===== src/rtl/syzygy_adc_tx_emu.sv =====
// Fabric-side emulator of a 2-lane, 16-bit-per-channel serial ADC output (LTC2264/LTC2268 style).
// Produces per-lane bits and the frame signal one bit time per clk; ODDR/OSERDES and DCO live outside.
module syzygy_adc_tx_emu #(
  parameter logic [15:0] IDLE_WORD = 16'h0000,
  parameter logic [15:0] TEST_WORD = 16'h5A3C
) (
  input  logic        clk,
  input  logic        reset_n,
  input  logic        enable,
  input  logic [1:0]  mode,
  input  logic [15:0] din_1,
  input  logic [15:0] din_2,
  input  logic        din_valid,
  output logic        din_ready,
  output logic [1:0]  adc_out_1,
  output logic [1:0]  adc_out_2,
  output logic        frame_out,
  output logic        busy,
  output logic        underrun,
  output logic [15:0] underrun_count
);

  typedef enum logic [1:0] {
    S_IDLE  = 2'd0,
    S_RUN   = 2'd1,
    S_DRAIN = 2'd2
  } state_t;

  localparam logic [1:0] MODE_DATA  = 2'd0;
  localparam logic [1:0] MODE_TEST  = 2'd1;
  localparam logic [1:0] MODE_RAMP  = 2'd2;
  localparam logic [1:0] MODE_CHECK = 2'd3;

  state_t             state_q, state_d;
  logic        [2:0]  cnt_q, cnt_d;
  logic               rst_n_q;
  logic               hold_full_q, hold_full_d;
  logic        [15:0] hold1_q, hold1_d;
  logic        [15:0] hold2_q, hold2_d;
  logic        [15:0] sr1_q, sr1_d;
  logic        [15:0] sr2_q, sr2_d;
  logic        [1:0]  out1_q, out1_d;
  logic        [1:0]  out2_q, out2_d;
  logic               frame_q, frame_d;
  logic               underrun_q, underrun_d;
  logic        [15:0] underrun_count_q, underrun_count_d;
  logic        [15:0] ramp_q, ramp_d;
  logic               phase_q, phase_d;

  logic               load;
  logic               accept;
  logic               consume;
  logic               starve;
  logic        [15:0] word1;
  logic        [15:0] word2;

  // Frame sequencing: decides the next state and whether this edge loads a new frame.
  always_comb begin
    state_d = state_q;
    load    = 1'b0;
    case (state_q)
      S_IDLE: begin
        if (enable) begin
          state_d = S_RUN;
          load    = 1'b1;
        end
      end
      S_RUN: begin
        if (cnt_q == 3'd7) load = 1'b1;
        if (!enable) state_d = S_DRAIN;
      end
      S_DRAIN: begin
        if (cnt_q == 3'd7) begin
          if (enable) begin
            state_d = S_RUN;
            load    = 1'b1;
          end else begin
            state_d = S_IDLE;
          end
        end else if (enable) begin
          state_d = S_RUN;
        end
      end
      default: state_d = S_IDLE;
    endcase
  end

  assign din_ready = rst_n_q & (~hold_full_q | load) & (mode == MODE_DATA);
  assign accept    = din_valid & din_ready;

  // Word selection for the next frame; only takes effect on a load edge.
  always_comb begin
    word1   = IDLE_WORD;
    word2   = IDLE_WORD;
    consume = 1'b0;
    starve  = 1'b0;
    case (mode)
      MODE_DATA: begin
        if (hold_full_q) begin
          word1   = hold1_q;
          word2   = hold2_q;
          consume = 1'b1;
        end else begin
          starve  = 1'b1;
        end
      end
      MODE_TEST: begin
        word1 = TEST_WORD;
        word2 = TEST_WORD;
      end
      MODE_RAMP: begin
        word1 = ramp_q;
        word2 = ~ramp_q;
      end
      MODE_CHECK: begin
        word1 = phase_q ? 16'h5555 : 16'hAAAA;
        word2 = phase_q ? 16'hAAAA : 16'h5555;
      end
      default: begin
        word1 = IDLE_WORD;
        word2 = IDLE_WORD;
      end
    endcase
  end

  // Next-state for hold register, shifters, output lanes and counters.
  always_comb begin
    hold1_d          = hold1_q;
    hold2_d          = hold2_q;
    hold_full_d      = hold_full_q;
    sr1_d            = sr1_q;
    sr2_d            = sr2_q;
    out1_d           = 2'b00;
    out2_d           = 2'b00;
    frame_d          = 1'b0;
    cnt_d            = 3'd0;
    underrun_d       = 1'b0;
    underrun_count_d = underrun_count_q;
    ramp_d           = ramp_q;
    phase_d          = phase_q;

    // The old hold contents leave on a load before a same-edge accept refills it.
    if (load && consume) hold_full_d = 1'b0;
    if (accept) begin
      hold_full_d = 1'b1;
      hold1_d     = din_1;
      hold2_d     = din_2;
    end

    if (load) begin
      out1_d  = word1[15:14];
      out2_d  = word2[15:14];
      sr1_d   = {word1[13:0], 2'b00};
      sr2_d   = {word2[13:0], 2'b00};
      cnt_d   = 3'd0;
      frame_d = 1'b1;
      if (starve) begin
        underrun_d = 1'b1;
        if (underrun_count_q != 16'hFFFF) underrun_count_d = underrun_count_q + 16'd1;
      end
      if (mode == MODE_RAMP)  ramp_d  = ramp_q + 16'd1;
      if (mode == MODE_CHECK) phase_d = ~phase_q;
    end else if (state_q != S_IDLE && cnt_q != 3'd7) begin
      out1_d  = sr1_q[15:14];
      out2_d  = sr2_q[15:14];
      sr1_d   = {sr1_q[13:0], 2'b00};
      sr2_d   = {sr2_q[13:0], 2'b00};
      cnt_d   = cnt_q + 3'd1;
      frame_d = (cnt_q < 3'd3);
    end
  end

  always_ff @(posedge clk) begin
    if (!reset_n) begin
      state_q          <= S_IDLE;
      cnt_q            <= 3'd0;
      rst_n_q          <= 1'b0;
      hold_full_q      <= 1'b0;
      out1_q           <= 2'b00;
      out2_q           <= 2'b00;
      frame_q          <= 1'b0;
      underrun_q       <= 1'b0;
      underrun_count_q <= 16'd0;
      ramp_q           <= 16'd0;
      phase_q          <= 1'b0;
    end else begin
      state_q          <= state_d;
      cnt_q            <= cnt_d;
      rst_n_q          <= 1'b1;
      hold_full_q      <= hold_full_d;
      out1_q           <= out1_d;
      out2_q           <= out2_d;
      frame_q          <= frame_d;
      underrun_q       <= underrun_d;
      underrun_count_q <= underrun_count_d;
      ramp_q           <= ramp_d;
      phase_q          <= phase_d;
    end
  end

  // Sample and shift data carry no reset; their validity is tracked by the control flops.
  always_ff @(posedge clk) begin
    hold1_q <= hold1_d;
    hold2_q <= hold2_d;
    sr1_q   <= sr1_d;
    sr2_q   <= sr2_d;
  end

  assign adc_out_1      = out1_q;
  assign adc_out_2      = out2_q;
  assign frame_out      = frame_q;
  assign busy           = (state_q != S_IDLE);
  assign underrun       = underrun_q;
  assign underrun_count = underrun_count_q;

endmodule


===== config.mk =====
export PLATFORM = asap7
export DESIGN_NAME = syzygy_adc_tx_emu
export DESIGN_NICKNAME = d
export VERILOG_FILES = /design/src/rtl/syzygy_adc_tx_emu.sv
export SDC_FILE = /design/constraint.sdc
export NUM_CORES = 1
export LEC_CHECK = 0
export ABC_CLOCK_PERIOD_IN_PS = 900
export BUFFER_PORTS_ARGS = -buffer_cell BUFx3_ASAP7_75t_R
export CAP_MARGIN = 10
export CORE_ASPECT_RATIO = 0.75
export CORE_MARGIN = 1
export CORE_UTILIZATION = 55
export CORNER = TC
export DETAILED_ROUTE_END_ITERATION = 16
export PLACE_DENSITY = 0.77
export SYNTH_ARGS = -nofsm -noshare
export SYNTH_HDL_FRONTEND = slang
export SYNTH_SLANG_ARGS = --single-unit

===== constraint.sdc =====
# times in ps, capacitances in fF
create_clock -name clk -period 900 [get_ports clk]
set_input_delay 180 -clock clk [delete_from_list [all_inputs] [get_ports clk]]
set_output_delay 180 -clock clk [all_outputs]
set_load 1 [all_outputs]

# Word level (Yosys, flattened, before mapping)
# Index checks and enable logic that the tools add are counted.
[totals] register_bits=106 output_inout_bits=24
[op_classes] add_sub_neg=3 order_cmp=1 eq_ne=9 n_mux=33 bitwise_logic=9 n_reduce_logical=12
[ops] op="two-way mux 16 bit" count=8
[ops] op="case mux 16 bit (4 select lines)" count=2
[ops] op="adder 16 x 1 -> 16 bit, second input constant" count=2
[ops] op="!= test 16 bit, second input constant" count=1
[ops] op="inverter 16 bit" count=1
[ops] op="two-way mux 1 bit" count=14
[ops] op="two-way mux 2 bit" count=7
[ops] op="equality test 2 bit, second input constant" count=3
[ops] op="case mux 2 bit (3 select lines)" count=1
[ops] op="AND reduction 2 bit" count=3
[ops] op="nonzero test 2 bit" count=3
[ops] op="equality test 2 x 1 -> 1 bit, second input constant" count=2
[ops] op="zero test 2 bit" count=2
[ops] op="inverter 1 bit" count=4
[ops] op="adder 3 x 1 -> 3 bit, second input constant" count=1
[ops] op="AND 1 bit" count=3
[ops] op="equality test 3 bit, second input constant" count=1
[ops] op="less-than comparator 3 x 2 -> 1 bit, second input constant" count=1
[ops] op="!= test 3 bit, second input constant" count=1
[ops] op="case mux 1 bit (3 select lines)" count=1
[ops] op="AND reduction 3 bit" count=1
[ops] op="OR reduction 3 bit" count=1
[ops] op="logical AND 1 bit" count=2
[ops] op="!= test 2 bit, second input constant" count=1
[ops] op="bitwise OR 1 bit" count=1

# Logic depth before layout (Yosys ltp)
# Gate-level depths: netlist of run 1.
[depth] ltp_word=8 depth_mapped=8 mapped_depth_nobuf=5

# Worst setup path after synthesis of run 1
# No wires, ideal clock.
[synth_path] path_kind="input -> output" startpoint="input enable" endpoint="output din_ready" arrival_time_ps=307.6 t_required_ps=720.0 slack_ps=412.4 stages=4 path_cell_list="AND2x2 -> OAI21x1 -> NAND2x1 -> OA211x2"
[synth_via] elab_chain_len=6
[synth_lines] item="from (decl)" line="9" rtl="input logic enable,"
[synth_lines] item="two-way mux 1 bit *" line="63, 74"
[synth_lines] item="two-way mux 1 bit" line="73" rtl="if (cnt_q == 3'd7) begin"
[synth_lines] item="case mux 1 bit (3 select lines) *" line="61" rtl="case (state_q)"
[synth_lines] item="bitwise OR 1 bit *" line="88" rtl="assign din_ready = rst_n_q & (~hold_full_q | load) & (mode == MODE_DATA);"
[synth_lines] item="AND 1 bit * (2 in series)" line="88"
[synth_lines] item="to (decl)" line="14" rtl="output logic din_ready,"
# Every way passes the cells marked *; elsewhere a longest branch is shown, timed or not.

# Worst setup path in the final report of run 1
# Ends and elaborated chain as after synthesis.

==> metrics.cfg, run 1 <==
[drt]
wl_m2_um = 593
total_m3_wirelength_after_detailed_routing_um = 661
dr.pass1.iters = 4
avgViaCountPerCell = 7.97
via_count = 5230
wl_m4_um = 180
drt-wirelength-per-cell_um = 2.24
detail_route.drc_violations = 0
drt.antenna.violating_nets = 0
maxUsedRoutingLayer = M5
routed_wl_mm = 1.47
detailedRoute.firstIterationViolations = 242

[power_and_ir_drop]
cellLeakagePower_nw = 69.6
ir_drop_mv = 1.27
pwr_density_cell_nw_per_um2 = 4230

[clock_tree]
clkSinkCount = 106
clk_root_buffer_cell = BUFx4_ASAP7_75t_R
cts_htree_levels = 3
ctsResizeCount = 0
clock_tree_from_tritoncts = done
post_cts_setup_repair_bufs = 0
clock_latency_on_the_worst_skew_pair_ps = 69
number_of_buffers_added_by_the_clock_tree_synthesis_step = 9
cts_hold_repair.buffers = 0
clk_pin_slew_worst_paths_ps = 30
clockBufferDepth = 2

[setup_path]
critical_path.startpoint_type = input port
critical_path.top_delay_family = simple AND/OR/NAND/NOR gates
reg2reg_from = cnt_q[0]$_SDFF_PP0_
critical_path.startpoint = enable
critical_path.max_fanout = 16
cp_max_delay_cell = NAND2x1_ASAP7_75t_R
critPathArrivalTime_ps = 402
timing.reg2reg.worst_path_depth = 6
cp_num_cells = 6
worst_setup_path_end_kind = primary output
path_cells = BUFx3, AND2x2, OAI21x1, NAND2x1, OA211x2, BUFx3
crit-reg2reg-capture = hold2_q[0]$_DFFE_PP_
critical_path_buf_inv_count = 2
critical-path-max-stage-delay_ps = 74
library_cell_appearing_most_often_on_the_critical_path = BUFx3_ASAP7_75t_R
register_to_register_setup_slack_ps = 487
required_ps = 720
setup.worst_path.class = input port to primary output

[die]
core-area_um2 = 130
effective_utilization_at_floorplan = 0.569
floorplan_row_count = 36
die_height_um = 12.0
dieWidth_um = 15.4
num_io_pins = 62
floorplan.die_area_um2 = 185

[sta]
worst_slew_margin_rel = 0.203
period_share = 0.646
achievable-frequency_ghz = 1.72
setup_tns_ps = 0
worst_clock_skew_ps = 4.99
final.min_clock_period_ps = 582
number_of_pins_exceeding_their_max_slew_limit_in_the_final_report = 0
setup_repair_after_global_routing_missed_its_margin = no
final_number_of_hold_violating_endpoints = 0
tightest_slew_ps = 255
setup_viol = 0

[placed_design]
gp_routability_congestion = 0.622
dp.final_hpwl_mm = 1.06
place_inst = 640
post_dp_cell_area_um2 = 78.4
number_of_buffers_inserted_by_port_buffering = 61

[yosys]
synth.yosys.warnings = 1
synth_top_cell_area_share = 0.419
synth.cell_area_um2 = 73.8
synth_cells = 543
post_synth_most_frequent_cells = DFFHQNx1_ASAP7_75t_R, AO21x1_ASAP7_75t_R, INVx1_ASAP7_75t_R
synth_simple_gate_area_share = 0.193
asyncSetResetFlopFracSynth = 0
syn-mean-instance-area_um2 = 0.136
synth.area.top_cells = DFFHQNx1_ASAP7_75t_R, AO21x1_ASAP7_75t_R, OA21x2_ASAP7_75t_R, NOR2x1_ASAP7_75t_R, OR3x1_ASAP7_75t_R
largest_family_of_logic_cells_by_synthesized_area = compound AO/OA/AOI/OAI gates
mappedNetlistNets = 581
yosys.area.top_type = DFFHQNx1_ASAP7_75t_R
synth_sequential_area_ratio = 0.419
synthesized_area_fraction_occupied_by_adder_cells = 0
yosys_register_bits = 106
synth_compound_gate_area_share = 0.311
yosys_most_used_dff = DFFHQNx1_ASAP7_75t_R
synth_cell_type_count = 41
post-synth-top-count-cell = DFFHQNx1_ASAP7_75t_R
yosys.area_share.xor_xnor = 0.00869

[worst_hold_path]
endpoint_of_the_worst_hold_path = sr1_q[7]$_DFFE_PP_
min_from = hold1_q[5]$_DFFE_PP_
worstHoldPathCells = 1
holdCritPathClass = flop to flop

[finish]
postLayoutCellArea_um2 = 81.1
num-fill-cells = 674
areaGrowthSynthToFinish_pct = 9.84
share_of_final_layout_standard_cells_stronger_than_drive_strength_1 = 0.324
multi_input_area_um2 = 37.8
antennaDiodeCount = 0
fin_cells = 656
utilization = 0.625
layout.nets = 617
ff_latch_area_um2 = 30.9

[global_route]
grt_pass1_wl_mm = 2.36
total_routing_usage_reported_by_global_routing = 0.0990
first_global_vias = 4793
globalRoute.totalOverflow = 0
maximum_number_of_pins_on_one_net_before_global_route_repair = 66

[status]
run_status = finished clean

[run]
timing.max_cap.violations = 0

-- kinds of logic (layout without fill, tap and decap cells) --
kind of cell	after synthesis	after routing
buffers and inverters	85	126
and+or+nand+nor	152	152
AOI/OAI and AO/OA	196	196
DFF	106	106
xor gates and xnor gates	4	4
-- power breakdown --
group	switching [W]	leakage [nW]	internal, W
combinational	0.0000250	41.9	0.0000314
sequential	0.0000143	23.9	0.000166
clock	0.0000473	3.87	0.0000589
-- flip-flops by register name, indices dropped and copies added, names as in the netlist, 2 cells and up --
register	count
hold1_q	16
hold2_q	16
ramp_q	16
underrun_count	16
sr1_q	14
sr2_q	14
cnt_q	3
adc_out_1	2
adc_out_2	2
state_q	2
-- stage by stage --
step           hold slack [ps]  total power, W  setup slack, ps
2_1_floorplan             49.9        0.000232              412
3_3_place_gp              51.1        0.000241              323
3_5_place_dp              51.6        0.000242              320
4_1_cts                   51.0        0.000343              321
5_1_grt                   52.2        0.000352              306
6_report                  50.2        0.000343              318
-- layout make-up --
type	instances	share of cell area
multi-input combinational	352	0.466
sequential	106	0.381
timing repair buffer	62	0.0669
clock buffer	14	0.0315
inverter	48	0.0259
tap	72	0.0259
clock inverter	2	0.00216
-- worst max path at each step --
stage,end,slack [ps]
floorplan,din_ready,412
global placement,din_ready,323
detailed placement,din_ready,320
CTS,din_ready,321
global route,din_ready,306
finish,din_ready,318
-- cell usage in the layout (no fill, tap or decap), drive strengths merged, types with 10 or more instances in the layout --
cell | Yosys | routed
AO21 | 60 | 60
OR3 | 28 | 28
OR2 | 14 | 14
INV | 48 | 50
OA211 | 17 | 17
AOI22 | 12 | 12
OA222 | 11 | 11
OA21 | 41 | 41
NOR2 | 41 | 41
AND2 | 13 | 13
OAI21 | 17 | 17
NAND2 | 17 | 17
OAI22 | 10 | 10
DFFHQN | 106 | 106
AO221 | 10 | 10
AND3 | 18 | 18
BUF | 37 | 76
-- routing by layer --
| metal | vias to the layer above | GRT usage |
|---|---|---|
| M4 | 52 | 0.0457 |
| M6 | 0 | 0 |
| M3 | 362 | 0.178 |
| M7 | - | 0 |
| M2 | 2798 | 0.245 |
| M1 | 2018 | - |
| M5 | 0 | 0.0187 |
Note: power is estimated with default switching activity, not from simulation.
==> inputs of run 2 (changes only) <==
--- a/config.mk
+++ b/config.mk
@@ -5,7 +5,7 @@
 export SDC_FILE = /design/constraint.sdc
 export NUM_CORES = 1
 export LEC_CHECK = 0
-export ABC_CLOCK_PERIOD_IN_PS = 900
+export ABC_CLOCK_PERIOD_IN_PS = 580
 export BUFFER_PORTS_ARGS = -buffer_cell BUFx3_ASAP7_75t_R
 export CAP_MARGIN = 10
 export CORE_ASPECT_RATIO = 0.75
==> constraint.sdc (replaced) <==
# times in ps, capacitances in fF
create_clock -name clk -period 580 [get_ports clk]
set_input_delay 116 -clock clk [delete_from_list [all_inputs] [get_ports clk]]
set_output_delay 116 -clock clk [all_outputs]
set_load 1 [all_outputs]
==> run 2 against run 1 <==
- sequential share of layout area up 0.59 points
- critical path depth unchanged
- via count is 0.25% higher
- largest cell class unchanged
- final area fell by 1.5%
- count of clock-buffer cells in the layout shrank 1
- combinational power rose by 56%
- cell count is 0.30% lower
- global-route usage barely moved
- worst hold slack better by 1.8 ps
- sequential cell count unchanged
- register-to-register slack lost 280 ps
- die area unchanged
==> metrics.cfg, run 2 (same netlist as run 1, synthesis figures left out) <==
[global_route]
grtUsagem4 = 0.0359  ; was 0.0457
m2_usage = 0.251  ; was 0.245
first_global_vias = 4774  ; was 4793
total_routing_usage_reported_by_global_routing = 0.0992  ; was 0.0990
grt_pass1_wl_mm = 2.36  ; about the same
globalRoute.totalOverflow = 0  ; unchanged
m3_usage = 0.177  ; was 0.178
busiest_layer = M2  ; unchanged
maximum_number_of_pins_on_one_net_before_global_route_repair = 66  ; unchanged

[finish]
most_common_cell_after_layout_fill_and_taps_aside = DFFHQNx1_ASAP7_75t_R  ; unchanged
areaGrowthSynthToFinish_pct = 8.16  ; was 9.84%
layout.nets = 618  ; was 617
postLayoutCellArea_um2 = 79.8  ; was 81.1 um^2
share_of_final_layout_standard_cells_stronger_than_drive_strength_1 = 0.321  ; was 0.324
final_cell_mix = DFFHQNx1_ASAP7_75t_R, BUFx3_ASAP7_75t_R, AO21x1_ASAP7_75t_R  ; unchanged
antennaDiodeCount = 0  ; unchanged

[power_and_ir_drop]
clock_power_share = 0.220  ; was 0.310
cellInternalPower_w = 0.000347  ; was 0.000256 W
swShare = 0.265  ; was 0.253
ir_drop_mv = 1.95  ; was 1.27 mV
cellLeakagePower_nw = 67.6  ; was 69.6 nW
power_frac_comb = 0.187  ; was 0.165
power.share.sequential = 0.593  ; was 0.525
report.power.total_w = 0.000471  ; was 0.000343 W
net_load_switching_power_w = 0.000125  ; was 0.0000866 W
pwr_density_cell_nw_per_um2 = 5900  ; was 4230 nW/um^2

[die]
die_height_um = 12.0  ; unchanged
core-area_um2 = 130  ; unchanged
effective_utilization_at_floorplan = 0.569  ; unchanged
dieWidth_um = 15.4  ; unchanged
num_io_pins = 62  ; unchanged
floorplan.die_area_um2 = 185  ; unchanged
floorplan_row_count = 36  ; unchanged

[sta]
achievable-frequency_ghz = 2.08
setup_tns_ps = 0  ; unchanged
final_number_of_hold_violating_endpoints = 0  ; unchanged
worst_clock_skew_ps = 5.34  ; was 4.99 ps
number_of_pins_exceeding_their_max_slew_limit_in_the_final_report = 0  ; unchanged
worst_slew_margin_rel = 0.362  ; was 0.203
tightest_slew_ps = 204  ; was 255 ps
period_share = 0.828
setup_repair_after_global_routing_missed_its_margin = no  ; unchanged
setup_viol = 0  ; unchanged
final.min_clock_period_ps = 480

[clock_tree]
cts_htree_levels = 3  ; unchanged
ctsResizeCount = 0  ; unchanged
clockBufferDepth = 2  ; unchanged
cts_hold_repair.buffers = 0  ; unchanged
clock_tree_from_tritoncts = done  ; unchanged
clk_root_buffer_cell = BUFx4_ASAP7_75t_R  ; unchanged
clk_pin_slew_worst_paths_ps = 28  ; was 30 ps
clock_latency_on_the_worst_skew_pair_ps = 68  ; was 69 ps
number_of_buffers_added_by_the_clock_tree_synthesis_step = 9  ; unchanged
clkSinkCount = 106  ; unchanged
post_cts_setup_repair_bufs = 0  ; unchanged

[drt]
detail_route.drc_violations = 0  ; unchanged
routed_wl_mm = 1.48  ; was 1.47 mm
via_count = 5243  ; was 5230
avgViaCountPerCell = 8.02  ; was 7.97
dr.pass1.iters = 4  ; unchanged
drt.antenna.violating_nets = 0  ; unchanged
detailedRoute.firstIterationViolations = 174  ; was 242
drt-wirelength-per-cell_um = 2.26  ; was 2.24 um

[worst_hold_path]
endpoint_of_the_worst_hold_path = sr2_q[4]$_DFFE_PP_  ; was sr1_q[7]$_DFFE_PP_
min_from = sr2_q[4]$_DFFE_PP_  ; was hold1_q[5]$_DFFE_PP_
holdCritPathClass = flop to flop  ; unchanged
worstHoldPathCells = 1  ; unchanged

[setup_path]
critical_path.top_delay_family = simple AND/OR/NAND/NOR gates  ; unchanged
critical-path-max-stage-delay_ps = 76  ; was 74 ps
path_cells = OR3x1, OR3x1, NAND2x1, BUFx3, OA211x2, BUFx3  ; was BUFx3, AND2x2, OAI21x1, NAND2x1, OA211x2, BUFx3
setup.worst_path.class = flop to primary output  ; was input port to primary output
cp_max_delay_cell = DFFHQNx1_ASAP7_75t_R  ; was NAND2x1_ASAP7_75t_R
critical_path.startpoint = cnt_q[0]$_SDFF_PP0_  ; was enable
register_to_register_setup_slack_ps = 211  ; was 487 ps
critPathArrivalTime_ps = 364  ; was 402 ps
reg2reg_from = cnt_q[0]$_SDFF_PP0_  ; unchanged
critical_path.startpoint_type = flop  ; was input port
worst_setup_path_end_kind = primary output  ; unchanged
timing.reg2reg.worst_path_depth = 6  ; unchanged
required_ps = 464  ; was 720 ps
critical_path_buf_inv_count = 2  ; unchanged
critical_path.max_fanout = 16  ; unchanged
crit-reg2reg-capture = hold1_q[14]$_DFFE_PP_  ; was hold2_q[0]$_DFFE_PP_

[placed_design]
number_of_buffers_inserted_by_port_buffering = 61  ; unchanged
post_dp_cell_area_um2 = 78.5  ; was 78.4 um^2
dp.final_hpwl_mm = 1.06  ; about the same
gp_routability_congestion = 0.620  ; was 0.622

[run]
timing.max_cap.violations = 0  ; unchanged

[status]
run_status = finished clean  ; unchanged

-- run 2: changes by cell type in the layout (fill, tap and decap cells not counted) --
cell / delta
INVx5_ASAP7_75t_R: -1
INVx3_ASAP7_75t_R: -1
BUFx4f_ASAP7_75t_R: -1
BUFx6f_ASAP7_75t_R: +1
BUFx2_ASAP7_75t_R: +3
BUFx24_ASAP7_75t_R: -3
-- run 2: worst max-delay path by stage --
stage | endpoint | cells after the start
global placement | din_ready | 7
CTS | din_ready | 6
floorplan | din_ready | 4
global route | din_ready | 6
finish | din_ready | 6
detailed placement | din_ready | 7
-- run 2: layout make-up --
class                      instances  area, um^2
fill                             678        49.8
inverter                          48        2.10
multi-input combinational        352        37.8
sequential                       106        30.9
tap                               72        2.10
clock buffer                      13        1.34
timing repair buffer              63        5.57
-- run 2: power by group through the flow --
stage,Sequential [W],Combinational [W],Clock [W]
after CTS,0.000279,0.0000882,0.000105
after detailed placement,0.000288,0.0000876,0
after floorplan,0.000284,0.0000760,0
after global placement,0.000288,0.0000868,0
after global routing,0.000281,0.0000926,0.000111
final,0.000279,0.0000882,0.000104
-- run 2: through the flow --
step,std cells,worst slack [ps],hold slack (ps),util
after global placement,641,161,51.3,0.605
after global routing,654,87.1,53.9,0.616
after CTS,654,100,52.0,0.616
after floorplan,543,220,49.9,-
after detailed placement,641,160,52.2,0.605
final,654,99.8,52.1,0.616
-- run 2: layer usage --
metal  vias up  share of wire  routed length (um)
M4          49           0.12                 170
M6           0              0                   0
M1        2017              -                   -
M2        2809           0.41                 607
M3         368           0.45                 657
M5           0          0.028                  41
M7           -              0                   0
==> inputs of run 3 (changes only) <==
--- a/config.mk
+++ b/config.mk
@@ -5,7 +5,7 @@
 export SDC_FILE = /design/constraint.sdc
 export NUM_CORES = 1
 export LEC_CHECK = 0
-export ABC_CLOCK_PERIOD_IN_PS = 580
+export ABC_CLOCK_PERIOD_IN_PS = 460
 export BUFFER_PORTS_ARGS = -buffer_cell BUFx3_ASAP7_75t_R
 export CAP_MARGIN = 10
 export CORE_ASPECT_RATIO = 0.75
==> constraint.sdc (replaced) <==
# times in ps, capacitances in fF
create_clock -name clk -period 460 [get_ports clk]
set_input_delay 92 -clock clk [delete_from_list [all_inputs] [get_ports clk]]
set_output_delay 92 -clock clk [all_outputs]
set_load 1 [all_outputs]
==> run 3 against run 2 <==
- non-clock buffer count increased by 1
- sequential share of layout area is 0.25 points lower
- count of clock-buffer cells in the layout up 3
- worst setup slack got worse by 67 ps
- register-to-register slack worse by 110 ps
- global-route usage down 0.34 points
- worst hold slack lost 13 ps
- total power grew 31%
- utilization rose by 0.40 points
- routed wire length fell by 2.1%
- final area rose by 0.66%
- critical endpoint unchanged
- largest power group unchanged
==> metrics.cfg, run 3 (same netlist as run 1, synthesis figures left out) <==
[global_route]
busiest_layer = M2  ; unchanged
maximum_number_of_pins_on_one_net_before_global_route_repair = 66  ; unchanged
grt_pass1_wl_mm = 2.27  ; was 2.36 mm
globalRoute.totalOverflow = 0  ; unchanged
grtUsagem4 = 0.0374  ; was 0.0359
total_routing_usage_reported_by_global_routing = 0.0959  ; was 0.0992
m2_usage = 0.245  ; was 0.251
first_global_vias = 4710  ; was 4774
m3_usage = 0.165  ; was 0.177

[setup_path]
critical_path.max_fanout = 9  ; was 16
critical-path-max-stage-delay_ps = 75  ; was 76 ps
cp_max_delay_cell = DFFHQNx1_ASAP7_75t_R  ; unchanged
timing.reg2reg.worst_path_depth = 6  ; unchanged
worst_setup_path_end_kind = primary output  ; unchanged
library_cell_appearing_most_often_on_the_critical_path = OR3x1_ASAP7_75t_R
critPathArrivalTime_ps = 335  ; was 364 ps
required_ps = 368  ; was 464 ps
critical_path.startpoint_type = flop  ; unchanged
critical_path.top_delay_family = simple AND/OR/NAND/NOR gates  ; unchanged
critical_path_buf_inv_count = 1  ; was 2
setup.worst_path.class = flop to primary output  ; unchanged
cp_num_cells = 5  ; was 6
path_cells = OR3x1, OR3x1, NAND2x1, OA211x2, BUFx3  ; was OR3x1, OR3x1, NAND2x1, BUFx3, OA211x2, BUFx3

[finish]
num-fill-cells = 641  ; was 678
areaGrowthSynthToFinish_pct = 8.87  ; was 8.16%
utilization = 0.620  ; was 0.616
antennaDiodeCount = 0  ; unchanged
share_of_final_layout_standard_cells_stronger_than_drive_strength_1 = 0.326  ; was 0.321
layout.nets = 619  ; was 618
final_cell_mix = DFFHQNx1_ASAP7_75t_R, BUFx3_ASAP7_75t_R, AO21x1_ASAP7_75t_R  ; unchanged
most_common_cell_after_layout_fill_and_taps_aside = DFFHQNx1_ASAP7_75t_R  ; unchanged

[sta]
setup_repair_after_global_routing_missed_its_margin = no  ; unchanged
achievable-frequency_ghz = 2.34
setup_tns_ps = 0  ; unchanged
period_share = 0.928
final_number_of_hold_violating_endpoints = 0  ; unchanged
final.min_clock_period_ps = 427
tightest_slew_ps = 213  ; was 204 ps
number_of_pins_exceeding_their_max_slew_limit_in_the_final_report = 0  ; unchanged
worst_clock_skew_ps = 4.63  ; was 5.34 ps
setup_viol = 0  ; unchanged
worst_slew_margin_rel = 0.333  ; was 0.362

[drt]
dr.pass1.iters = 3  ; was 4
wl_m2_um = 619  ; was 607 um
detail_route.drc_violations = 0  ; unchanged
wl_m4_um = 167  ; was 170 um
drt.antenna.violating_nets = 0  ; unchanged
drt-wirelength-per-cell_um = 2.20  ; was 2.26 um
detailedRoute.firstIterationViolations = 142  ; was 174
avgViaCountPerCell = 7.96  ; was 8.02
total_m3_wirelength_after_detailed_routing_um = 612  ; was 657 um
routed_wl_mm = 1.45  ; was 1.48 mm
via_count = 5239  ; was 5243

[power_and_ir_drop]
ir_drop_mv = 2.15  ; was 1.95 mV
power.share.sequential = 0.571  ; was 0.593
pwr_density_cell_nw_per_um2 = 7660  ; was 5900 nW/um^2
swShare = 0.265  ; about the same
power_frac_comb = 0.180  ; was 0.187
cellInternalPower_w = 0.000452  ; was 0.000347 W
cellLeakagePower_nw = 68.3  ; was 67.6 nW
net_load_switching_power_w = 0.000163  ; was 0.000125 W
clock_power_share = 0.248  ; was 0.220

[clock_tree]
clock_tree_from_tritoncts = done  ; unchanged
number_of_buffers_added_by_the_clock_tree_synthesis_step = 9  ; unchanged
clk_pin_slew_worst_paths_ps = 29  ; was 28 ps
post_cts_setup_repair_bufs = 0  ; unchanged
cts_hold_repair.buffers = 0  ; unchanged
ctsResizeCount = 0  ; unchanged
cts_htree_levels = 3  ; unchanged
clk_root_buffer_cell = BUFx4_ASAP7_75t_R  ; unchanged
clkSinkCount = 106  ; unchanged
clock_latency_on_the_worst_skew_pair_ps = 67  ; was 68 ps
clockBufferDepth = 2  ; unchanged

[die]
dieWidth_um = 15.4  ; unchanged
floorplan.die_area_um2 = 185  ; unchanged
core-area_um2 = 130  ; unchanged
floorplan_row_count = 36  ; unchanged
effective_utilization_at_floorplan = 0.569  ; unchanged
num_io_pins = 62  ; unchanged
die_height_um = 12.0  ; unchanged

[placed_design]
number_of_buffers_inserted_by_port_buffering = 61  ; unchanged
gp_routability_congestion = 0.597  ; was 0.620
dp.final_hpwl_mm = 1.05  ; was 1.06 mm

[status]
run_status = finished clean  ; unchanged

[run]
timing.max_cap.violations = 0  ; unchanged

[worst_hold_path]
holdCritPathClass = input port to flop  ; was flop to flop
worstHoldPathCells = 2  ; was 1

## run 3: cell types whose count changed in the layout (fill, tap and decap cells not counted)
cell / change
BUFx4f_ASAP7_75t_R: +5
BUFx2_ASAP7_75t_R: -2
BUFx3_ASAP7_75t_R: +1
## run 3: routing by layer
metal,vias to the layer above,part of all wire
M7,-,0
M6,0,0
M5,0,0.031
M4,47,0.12
M3,344,0.42
M2,2826,0.43
M1,2022,-
## run 3: path summary, 6_finish.rpt
kind | from | to | slack [ps]
min reg2reg | sr1_q[4]$_DFFE_PP_ | sr1_q[4]$_DFFE_PP_ | 51
max reg2reg | cnt_q[0]$_SDFF_PP0_ | hold2_q[1]$_DFFE_PP_ | 96
min | din_1[5] | hold1_q[5]$_DFFE_PP_ | 39
max | cnt_q[0]$_SDFF_PP0_ | din_ready | 33
## run 3: area by class of cell
cell class                      instances  area, um^2  share of cell area
Multi-Input combinational cell        352        37.8               0.471
Sequential cell                       106        30.9               0.385
Timing Repair Buffer                   64        5.66              0.0704
Inverter                               48        2.10              0.0261
Tap cell                               72        2.10              0.0261
Clock buffer                           16        1.78              0.0221
## run 3: through the flow
stage	std cells	hold slack [ps]	worst slack, ps	total power (W)	cell area (um^2)
detailed placement	642	51.5	87.5	0.000474	78.6
floorplan	543	49.9	139	0.000454	73.8
global route	658	35.5	20.3	0.000631	80.4
finish	658	39.5	33.3	0.000616	80.4
CTS	658	38.4	34.3	0.000616	80.4
global placement	642	51.1	95.4	0.000473	78.6
## run 3: power groups by stage
| stage | Combinational (W) | Sequential (W) | Clock [W] |
|---|---|---|---|
| finish | 0.000111 | 0.000352 | 0.000153 |
| global route | 0.000116 | 0.000354 | 0.000161 |
| CTS | 0.000111 | 0.000352 | 0.000154 |
| detailed placement | 0.000111 | 0.000363 | 0 |
| global placement | 0.000109 | 0.000363 | 0 |
| floorplan | 0.0000958 | 0.000358 | 0 |
